[src/rtl/idli_io_ctrl_m.sv]
// Arbiter/sequencer for the shared nibble-serial IO register: 4-beat transfers, read phase alignment.
// Optional build macro IDLI_IO_CTRL_FAIR_EN selects round-robin arbitration; otherwise A has fixed priority.
module idli_io_ctrl_m (
  input  logic       i_ctrl_gck,
  input  logic       i_ctrl_rst_n,
  input  logic       i_a_req,
  input  logic       i_a_wr,
  input  logic [3:0] i_a_data,
  output logic       o_a_gnt,
  output logic [3:0] o_a_data,
  input  logic       i_b_req,
  input  logic       i_b_wr,
  input  logic [3:0] i_b_data,
  output logic       o_b_gnt,
  output logic [3:0] o_b_data,
  output logic       o_reg_wr_en,
  output logic [3:0] o_reg_data,
  input  logic [3:0] i_reg_data
);

  typedef enum logic [1:0] {
    ST_IDLE  = 2'd0,
    ST_ALIGN = 2'd1,
    ST_XFER  = 2'd2
  } state_e;

  state_e     state_q, state_d;
  logic [1:0] beat_q, beat_d;
  logic [1:0] ph_q, ph_d;
  logic       owner_q, owner_d;   // 0 = A, 1 = B
  logic       wr_q, wr_d;

  logic xfer;
  logic wr_beat;
  logic can_select;
  logic sel_valid;
  logic sel_b;
  logic sel_wr;
  logic owner_req;

  assign xfer    = (state_q == ST_XFER);
  assign wr_beat = xfer & wr_q;

  // A write beat re-aligns the phase to the beat index; everything else rotates.
  assign ph_d = wr_beat ? (beat_q + 2'd1) : (ph_q + 2'd1);

  assign can_select = (state_q == ST_IDLE) | (xfer & (beat_q == 2'd3));
  assign sel_valid  = i_a_req | i_b_req;
  assign owner_req  = owner_q ? i_b_req : i_a_req;
  assign sel_wr     = sel_b ? i_b_wr : i_a_wr;

`ifdef IDLI_IO_CTRL_FAIR_EN
  logic rr_q, rr_d;   // 0 = A preferred on conflict, 1 = B preferred

  assign sel_b = i_b_req & (~i_a_req | rr_q);
  assign rr_d  = (can_select & sel_valid) ? ~sel_b : rr_q;

  always_ff @(posedge i_ctrl_gck or negedge i_ctrl_rst_n) begin
    if (!i_ctrl_rst_n) begin
      rr_q <= 1'b0;
    end else begin
      rr_q <= rr_d;
    end
  end
`else
  assign sel_b = i_b_req & ~i_a_req;
`endif

  always_comb begin
    state_d = state_q;
    beat_d  = beat_q;
    owner_d = owner_q;
    wr_d    = wr_q;
    case (state_q)
      ST_ALIGN: begin
        if (!owner_req) begin
          state_d = ST_IDLE;
        end else if (ph_d == 2'd0) begin
          state_d = ST_XFER;
          beat_d  = 2'd0;
        end
      end
      ST_XFER: begin
        beat_d = beat_q + 2'd1;
        if (beat_q == 2'd3) begin
          state_d = ST_IDLE;
        end
      end
      default: begin
        state_d = ST_IDLE;
      end
    endcase
    // Selection overrides the default path so transfers chain without a bubble.
    if (can_select && sel_valid) begin
      owner_d = sel_b;
      wr_d    = sel_wr;
      beat_d  = 2'd0;
      state_d = (sel_wr || (ph_d == 2'd0)) ? ST_XFER : ST_ALIGN;
    end
  end

  always_ff @(posedge i_ctrl_gck or negedge i_ctrl_rst_n) begin
    if (!i_ctrl_rst_n) begin
      state_q <= ST_IDLE;
      beat_q  <= 2'd0;
      ph_q    <= 2'd0;
      owner_q <= 1'b0;
      wr_q    <= 1'b0;
    end else begin
      state_q <= state_d;
      beat_q  <= beat_d;
      ph_q    <= ph_d;
      owner_q <= owner_d;
      wr_q    <= wr_d;
    end
  end

  assign o_a_gnt     = xfer & ~owner_q;
  assign o_b_gnt     = xfer & owner_q;
  assign o_reg_wr_en = wr_beat;
  assign o_reg_data  = wr_beat ? (owner_q ? i_b_data : i_a_data) : 4'd0;
  assign o_a_data    = (o_a_gnt & ~wr_q) ? i_reg_data : 4'd0;
  assign o_b_data    = (o_b_gnt & ~wr_q) ? i_reg_data : 4'd0;

endmodule

[config.mk]
export PLATFORM = ihp-sg13g2
export DESIGN_NAME = idli_io_ctrl_m
export DESIGN_NICKNAME = d
export VERILOG_FILES = /design/src/rtl/idli_io_ctrl_m.sv
export SDC_FILE = /design/constraint.sdc
export NUM_CORES = 1
export LEC_CHECK = 0
export ABC_AREA = 1
export CAP_MARGIN = 30
export CORE_AREA = 22 22 85 88
export DETAILED_ROUTE_END_ITERATION = 12
export DIE_AREA = 0 0 107 110
export DONT_BUFFER_PORTS = 1
export PLACE_DENSITY = 0.47
export SLEW_MARGIN = 25
export SYNTH_ARGS = -nofsm -noshare
export SYNTH_HDL_FRONTEND = slang
export SYNTH_SLANG_ARGS = --single-unit
[constraint.sdc]
create_clock -name i_ctrl_gck -period 1.1 [get_ports i_ctrl_gck]
set_clock_uncertainty 0.2 [all_clocks]
set_input_delay 0.165 -clock i_ctrl_gck [delete_from_list [all_inputs] [get_ports i_ctrl_gck]]
set_output_delay 0.165 -clock i_ctrl_gck [all_outputs]
set_load 0.005 [all_outputs]
==> results.json, run 1 <==
{
  "num-fill-cells": 292,
  "leakage_nw": 174,
  "crit_type": "reg2out",
  "status": "finished with violations",
  "violations": "setup timing",
  "syn-num-nets": 102,
  "ys_ff_latch": 8,
  "highest_layer": "Metal4",
  "path_max_fanout": 4,
  "ys_dominant_reg_cell": "dfrbpq_1",
  "max_freq_mhz": 898,
  "layout.nets": 128,
  "synth.most_common_cell": "nand2_1",
  "ys_warn_count": 1,
  "crit_path_start_kind": "flop",
  "die_h_um": 110,
  "wl_per_cell_um": 25.3,
  "grt_pass1_wl_um": 3810,
  "avgSynthCellArea_um2": 11.9,
  "synth_cell_type_count": 12,
  "cts_tree": "done",
  "fp.coreArea_um2": 4040,
  "rsz0062_at_grt": "true",
  "initial_utilization": 0.248,
  "metal4_length_um": 60,
  "end_kind": "primary output",
  "num_rows": 17,
  "dpl.hpwl_um": 2230,
  "dieArea_um2": 11800,
  "cp.arrival_ns": 0.75,
  "seq_area_frac_synth": 0.391,
  "synth_top_area_frac": 0.391,
  "grtUsageTotal": 0.0306,
  "root_buffer": "buf_2",
  "cts_max_level": 1,
  "antenna_cells": 0,
  "route.metal3.wl_um": 1260,
  "hp-class": "in2reg",
  "clock_sinks": 8,
  "area_growth_pct": 28.4,
  "grt_max_degree": 9,
  "detail_route.iter0.violations": 31,
  "gp_congestion": 0.525,
  "power_mw": 1.60,
  "vias_per_cell": 5.37,
  "worstMarginPinSlew_ns": 0.236,
  "irDropWorstVdd_mv": 7.75,
  "hold_violations": 0,
  "crit_required_ns": 0.73,
  "max-cap-violations": 0,
  "ant_nets": 0,
  "ys_top_cells_by_count": "nand2_1 (21), nor2_1 (15), a21oi_1 (11), inv_1 (9), dfrbpq_1 (8)",
  "grt_overflow_total": 0,
  "setup_viol": 8,
  "layoutNonFillerInstCount": 108,
  "antenna_found_initial": 0,
  "clk_pin_slew_ns": 0.05,
  "drive_gt1_frac": 0.333,
  "clock_path_buffers": 2,
  "port_buffers": 0,
  "synthCells": 84,
  "max_slew_margin": 0.906,
  "cts_buffers": 3,
  "die_w_um": 107,
  "power_density_nw_per_um2": 1240,
  "synth_area_um2": 1000,
  "drt_first_pass_iters": 4,
  "grt_pass1_vias": 524,
  "drt-total-wl_um": 2730,
  "place_inst": 96,
  "synth_top_cell_by_area": "dfrbpq_1",
  "drv_fanout": 0,
  "wl_metal2_um": 1410,
  "vias": 580,
  "post-route-min-period_ns": 1.11,
  "drv_slew": 0,
  "io_pins": 33,
  "yosys-top-cells-area": "dfrbpq_1 (39%), nand2_1 (15%), nor2_1 (11%), a21oi_1 (9.9%), inv_1 (4.9%)",
  "fin_ws_ns": -0.0139,
  "n_tap_cell": 0,
  "clkLatencyLatePin_ns": 0.15,
  "remaining_drc_errors": 0,
  "min_period_over_period": 1.01
}
==> power by group <==
group | internal, mW | switching [mW]
combinational | 0.348 | 0.463
clock | 0.0539 | 0.0629
sequential | 0.596 | 0.0733
==> worst max-delay path, stage by stage, from the launching register on <==
cell	delay, ns
dfrbpq_2	0.20
inv_4	0.03
nand2_2	0.08
nor2_2	0.08
nand2_2	0.11
nor2_2	0.09
==> state kept, by name (all words and copies together), names as in the netlist <==
register  cells
ph_q          2
owner_q       1
beat_q        2
wr_q          1
state_q       2
==> worst paths after layout <==
kind,from,endpoint,slack (ns),depth (start not counted)
hold / removal,i_b_wr,state_q[0]$_DFFE_PN0P_,0.06,3
setup / recovery,state_q[0]$_DFFE_PN0P_,o_a_data[3],-0.01,5
max in group asynchronous,i_ctrl_rst_n,wr_q$_DFFE_PN0P_,0.20,1
hold reg to reg,beat_q[1]$_DFFE_PN0P_,beat_q[1]$_DFFE_PN0P_,0.13,2
min in group asynchronous,i_ctrl_rst_n,state_q[0]$_DFFE_PN0P_,0.48,1
setup reg to reg,state_q[0]$_DFFE_PN0P_,state_q[1]$_DFFE_PN0P_,0.01,8
==> placed cells by master, fill, tap and decap left out <==
master,count
xnor2_1,2
inv_1,8
buf_1,13
a21oi_2,2
dfrbpq_1,5
nor2_2,12
o21ai_1,2
inv_4,1
and2_1,2
nand2_2,8
buf_2,9
nand2b_1,4
inv_2,1
nand2_1,17
dlygate4sd3_1,2
a21oi_1,9
nand3_1,5
nor2_1,3
dfrbpq_2,3
==> final cells by class <==
class	count	area [um2]	share of cell area
Sequential cell	8	397	0.308
Multi-Input combinational cell	66	621	0.482
Inverter	10	61.7	0.0479
Timing Repair Buffer	21	181	0.141
Clock buffer	3	27.2	0.0211
==> per-stage QoR <==
stage                TNS, ns  instance area [um2]  setup WS [ns]   util  hold slack, ns
floorplan                  0                 1000         0.0726      -          0.0620
global route          -0.938                 1290        -0.0660  0.319          0.0905
CTS                  -0.0303                 1240        -0.0122  0.307          0.0705
finish               -0.0602                 1290        -0.0139  0.319          0.0638
global placement           0                 1090        0.00140  0.270          0.0663
detailed placement  -0.00340                 1090       -0.00340  0.270          0.0666
==> what timing repair did <==
| action | CTS | global route |
|---|---|---|
| hold endpoints to repair | 9 | 0 |
| setup endpoints to repair | 14 | 19 |
| pin swaps | 3 | 5 |
| setup buffers | 4 | 3 |
| hold buffers | 2 | 0 |
| resized for setup | 20 | 7 |
| cloned | 0 | 0 |
==> logic make-up (layout without fill, tap and decap cells) <==
logic type / count (synthesis) / in the layout / synth area share
buf+inv: 10 / 34 / 0.0597
compound gates: 13 / 13 / 0.118
simple gates: 51 / 51 / 0.403
flops: 8 / 8 / 0.391
xor+xnor: 2 / 2 / 0.0289
==> layer usage <==
| layer | vias up | GRT usage |
|---|---|---|
| Metal5 | - | 0 |
| Metal4 | 0 | 0 |
| Metal3 | 14 | 0.0417 |
| Metal2 | 248 | 0.0854 |
| Metal1 | 318 | - |
Power figures use the tool's default switching activity.
==> run 2: changes to the inputs <==
==> constraint.sdc (replaced) <==
create_clock -name i_ctrl_gck -period 1.1 [get_ports i_ctrl_gck]
set_clock_uncertainty 0.2 [all_clocks]
set_input_delay 0 -clock i_ctrl_gck [delete_from_list [all_inputs] [get_ports i_ctrl_gck]]
set_output_delay 0 -clock i_ctrl_gck [all_outputs]
set_load 0.005 [all_outputs]
==> results.json, run 2 (synthesis results as in run 1) <==
{
  "status": "completed",
  "cp.arrival_ns": 0.93,
  "final_common_cell": "nand2_1",
  "cts_max_level": 1,
  "min_period_over_period": 0.990,
  "critPathTopFamily": "simple AND/OR/NAND/NOR gates",
  "grt_pass1_wl_um": 4300,
  "hp-class": "reg2reg",
  "root_buffer": "buf_2",
  "post-route-min-period_ns": 1.09,
  "area_growth_pct": 47.7,
  "drt_first_pass_iters": 4,
  "path_max_fanout": 3,
  "power_density_nw_per_um2": 1050,
  "detail_route.iter0.violations": 61,
  "max_freq_mhz": 919,
  "port_buffers": 0,
  "worstMarginPinSlew_ns": 0.252,
  "cts_buffers": 3,
  "slowest_delay_ns": 0.21,
  "clkLatencyLatePin_ns": 0.15,
  "irDropWorstVdd_mv": 2.98,
  "dpl.hpwl_um": 2210,
  "layout.nets": 139,
  "leakage_nw": 168,
  "crit_buf_inv": 1,
  "grt_pass1_vias": 646,
  "crit_top_cell": "nand2_2",
  "final_cell_mix": "nand2_1 (19), dlygate4sd3_1 (17), buf_1 (14)",
  "cts_tree": "done",
  "initial_utilization": 0.248,
  "dieArea_um2": 11800,
  "die_w_um": 107,
  "end_kind": "flop",
  "antenna_cells": 0,
  "rsz0062_at_grt": "true",
  "crit_required_ns": 0.94,
  "largestRegisters": "beat_q x2, ph_q x2, state_q x2",
  "die_h_um": 110,
  "clk_pin_slew_ns": 0.05,
  "num_rows": 17,
  "clock_path_buffers": 2,
  "min_path_cells": 2,
  "hold_violations": 0,
  "gp_congestion": 0.535,
  "clock_sinks": 8,
  "setup_viol": 0,
  "num-fill-cells": 271,
  "vias_per_cell": 5.31,
  "max_slew_margin": 0.900,
  "antenna_found_initial": 0,
  "timing.hold.ws_ns": 0.127,
  "critical-path-slowest-cell": "dfrbpq_2",
  "drive_gt1_frac": 0.227,
  "crit_path_start_kind": "flop",
  "remaining_drc_errors": 0,
  "grt_max_degree": 9,
  "power_mw": 1.55,
  "max-cap-violations": 0,
  "wl_per_cell_um": 25.1,
  "n_tap_cell": 0,
  "ant_nets": 0,
  "crit_type": "reg2reg",
  "reg2reg_depth": 7,
  "io_pins": 33,
  "grtUsageTotal": 0.0344,
  "drv_fanout": 0,
  "drv_slew": 0,
  "fp.coreArea_um2": 4040,
  "vias": 632,
  "crit_chain": "inv_4 > nand3_1 > nand2_1 > nand2_2 > nand2_2 > and2_1 > nand2b_1",
  "drt-total-wl_um": 2980,
  "grt_overflow_total": 0,
  "cp_num_cells": 7
}
-- run 2: cell count changes in the layout (fill, tap and decap cells not counted), moves of 2 or more --
cell	delta
nor2_1	+3
dlygate4sd3_1	+15
buf_2	-5
nand2_2	-2
nor2_2	-3
nand2_1	+2
-- run 2: final cells by class --
type                            instances  area [um2]  share of cell area
Multi-Input combinational cell         66         608               0.410
Sequential cell                         8         399               0.269
Timing Repair Buffer                   32         388               0.262
Inverter                               10        59.9              0.0404
Clock buffer                            3        27.2              0.0184
-- run 2: per-layer routing --
metal	wire, um	global-route usage	up-vias	share of wire
Metal1	-	-	340	-
Metal2	1700	0.0997	283	0.57
Metal3	1230	0.0443	9	0.41
Metal4	45	0	0	0.015
Metal5	0	0	-	0
-- run 2: worst paths after layout --
path,startpoint,slack (ns),end
min in group asynchronous,i_ctrl_rst_n,0.33,state_q[1]$_DFFE_PN0P_
worst max-delay path,state_q[0]$_DFFE_PN0P_,0.01,state_q[0]$_DFFE_PN0P_
worst min register to register,beat_q[1]$_DFFE_PN0P_,0.13,beat_q[1]$_DFFE_PN0P_
worst min-delay path,beat_q[1]$_DFFE_PN0P_,0.13,beat_q[1]$_DFFE_PN0P_
max in group asynchronous,i_ctrl_rst_n,0.35,ph_q[1]$_DFF_PN0_
worst max register to register,state_q[0]$_DFFE_PN0P_,0.01,state_q[0]$_DFFE_PN0P_
-- run 2: stage by stage --
stage / instances / utilization / area (um2) / setup slack [ns] / setup TNS, ns
6_report: 119 / 0.367 / 1480 / 0.0113 / 0
3_3_place_gp: 95 / 0.268 / 1080 / 0.0124 / 0
2_1_floorplan: 84 / - / 1000 / 0.0726 / 0
5_1_grt: 119 / 0.367 / 1480 / -0.0606 / -0.191
3_5_place_dp: 95 / 0.268 / 1080 / 0.0135 / 0
4_1_cts: 116 / 0.348 / 1410 / 0.00554 / 0
-- run 2: repair_timing --
action | 4_1_cts | 5_1_grt
hold buffers | 17 | 0
setup endpoints to repair | 9 | 16
endpoints found under the hold margin | 26 | 0
setup buffers | 1 | 4
pin swaps | 1 | 6
resized for setup | 4 | 15
-- run 2: power by group --
part / total, mW / internal [mW] / switching (mW)
Clock: 0.116 / 0.0539 / 0.0619
Combinational: 0.756 / 0.312 / 0.444
Sequential: 0.679 / 0.600 / 0.0789
-- run 2: worst register-to-register path: stages, from the launching register on --
cell	delay [ns]
dfrbpq_2	0.21
inv_4	0.04
nand3_1	0.14
nand2_1	0.09
nand2_2	0.07
nand2_2	0.06
and2_1	0.10
nand2b_1	0.07
==> run 3: changes to the inputs <==
clock period = 1.16 ns   (was 1.1 ns; I/O delays follow)
==> results.json, run 3 (synthesis results as in run 1) <==
{
  "root_buffer": "buf_2",
  "critical-path-slowest-cell": "dlygate4sd3_1",
  "clkLatencyLatePin_ns": 0.15,
  "cp_num_cells": 6,
  "drt-total-wl_um": 2850,
  "antenna_found_initial": 0,
  "crit_buf_inv": 1,
  "grt_pass1_vias": 615,
  "crit_chain": "dlygate4sd3_1 > nand2b_1 > o21ai_1 > nand2_1 > nand2_1 > a21oi_1",
  "irDropWorstVdd_mv": 5.23,
  "drive_gt1_frac": 0.126,
  "remaining_drc_errors": 0,
  "leakage_nw": 172,
  "clk_pin_slew_ns": 0.05,
  "die_h_um": 110,
  "num-fill-cells": 283,
  "crit_path_start_kind": "input pin",
  "drv_slew": 0,
  "wl_per_cell_um": 25.7,
  "hold_violations": 0,
  "drt_first_pass_iters": 4,
  "fin_area_um2": 1380,
  "max_slew_margin": 0.903,
  "cts_buffers": 3,
  "path_max_fanout": 3,
  "critPathTopFamily": "buffers and inverters",
  "end_kind": "flop",
  "layout.area.seq_um2": 396,
  "crit_top_cell": "nand2_1",
  "r2r_end": "state_q[0]$_DFFE_PN0P_",
  "min_period_over_period": 0.937,
  "place_inst": 88,
  "crit_path_end": "state_q[1]$_DFFE_PN0P_",
  "layoutNonFillerInstCount": 111,
  "cts_max_level": 1,
  "io_pins": 33,
  "grt_pass1_wl_um": 4190,
  "power_density_nw_per_um2": 995,
  "crit_type": "in2reg",
  "dpl.hpwl_um": 2160,
  "detail_route.iter0.violations": 8,
  "area_growth_pct": 37.3,
  "num_rows": 17,
  "final_cell_mix": "nand2_1 (19), dlygate4sd3_1 (17), nor2_1 (13)",
  "critPathLaunch": "i_a_req",
  "max_freq_mhz": 920,
  "grtUsageTotal": 0.0336,
  "dpl_cell_area_um2": 1030,
  "fin_ws_ns": 0.0733,
  "layout.nets": 131,
  "vias_per_cell": 5.41,
  "dp_slack_ns": 0.102,
  "gp_congestion": 0.534,
  "r2r-start": "state_q[0]$_DFFE_PN0P_",
  "clock_path_buffers": 2,
  "cts_tree": "done",
  "antenna_cells": 0,
  "max-cap-violations": 0,
  "setup_viol": 0,
  "die_w_um": 107,
  "largestRegisters": "beat_q x2, ph_q x2, state_q x2",
  "grt_max_degree": 9,
  "worstMarginPinSlew_ns": 0.242,
  "drv_fanout": 0,
  "dieArea_um2": 11800,
  "ant_nets": 0,
  "grt_overflow_total": 0,
  "r2r_slack_ns": 0.10,
  "initial_utilization": 0.248,
  "rsz0062_at_grt": "false",
  "crit_required_ns": 1.00,
  "post-route-min-period_ns": 1.09,
  "hold_start": "beat_q[1]$_DFFE_PN0P_",
  "reg2reg_depth": 7,
  "vias": 600,
  "setup_tns_ns": 0,
  "final_common_cell": "nand2_1",
  "multiInputGateArea_um2": 566,
  "fp.coreArea_um2": 4040,
  "cp.arrival_ns": 0.93,
  "status": "completed",
  "port_buffers": 0,
  "slowest_delay_ns": 0.40,
  "hp-class": "reg2reg",
  "n_tap_cell": 0,
  "clock_sinks": 8
}
[run 3: power breakdown]
group	switching, mW	internal (mW)	total (mW)
clock network	0.0566	0.0510	0.108
logic	0.374	0.249	0.624
registers	0.0749	0.564	0.639
[run 3: cell type report]
type / instances / share of cell area
inverters: 10 / 0.0435
repair buffers: 24 / 0.238
clock buffers: 3 / 0.0198
multi-input cells: 66 / 0.411
flip-flops and latches: 8 / 0.287
[run 3: through the flow]
step	util	hold WS (ns)	power (mW)
floorplan	-	-0.133	1.02
global placement	0.256	-0.117	1.18
detailed placement	0.256	-0.118	1.18
CTS	0.332	0.128	1.34
global route	0.341	0.149	1.48
finish	0.341	0.122	1.37
[run 3: worst min-delay path, delay by kind of cell (launching register included)]
kind,cells,cell delay (ns)
DFF,1,0.20
and+or+nand+nor,2,0.09
[run 3: routing by layer]
| metal | share of wire | track usage | vias to the layer above | wire [um] |
|---|---|---|---|---|
| Metal1 | - | - | 322 | - |
| Metal2 | 0.55 | 0.0940 | 264 | 1560 |
| Metal3 | 0.43 | 0.0446 | 14 | 1220 |
| Metal5 | 0 | 0 | - | 0 |
| Metal4 | 0.023 | 0.00163 | 0 | 67 |
[run 3: worst min path at each step]
stage | to | slack (ns) | depth (start not counted)
after global placement | o_b_data[2] | -0.12 | 2
after floorplan | o_a_data[0] | -0.13 | 2
after detailed placement | o_b_data[1] | -0.12 | 2
after global routing | beat_q[1]$_DFFE_PN0P_ | 0.15 | 2
final | beat_q[1]$_DFFE_PN0P_ | 0.12 | 2
after CTS | beat_q[1]$_DFFE_PN0P_ | 0.13 | 2
[run 3: repair_timing]
item,in CTS,in global routing
hold buffers,17,0
hold endpoints to repair,26,0
resized for setup,2,4
setup endpoints to repair,4,7
pin swaps,0,2
setup buffers,0,3
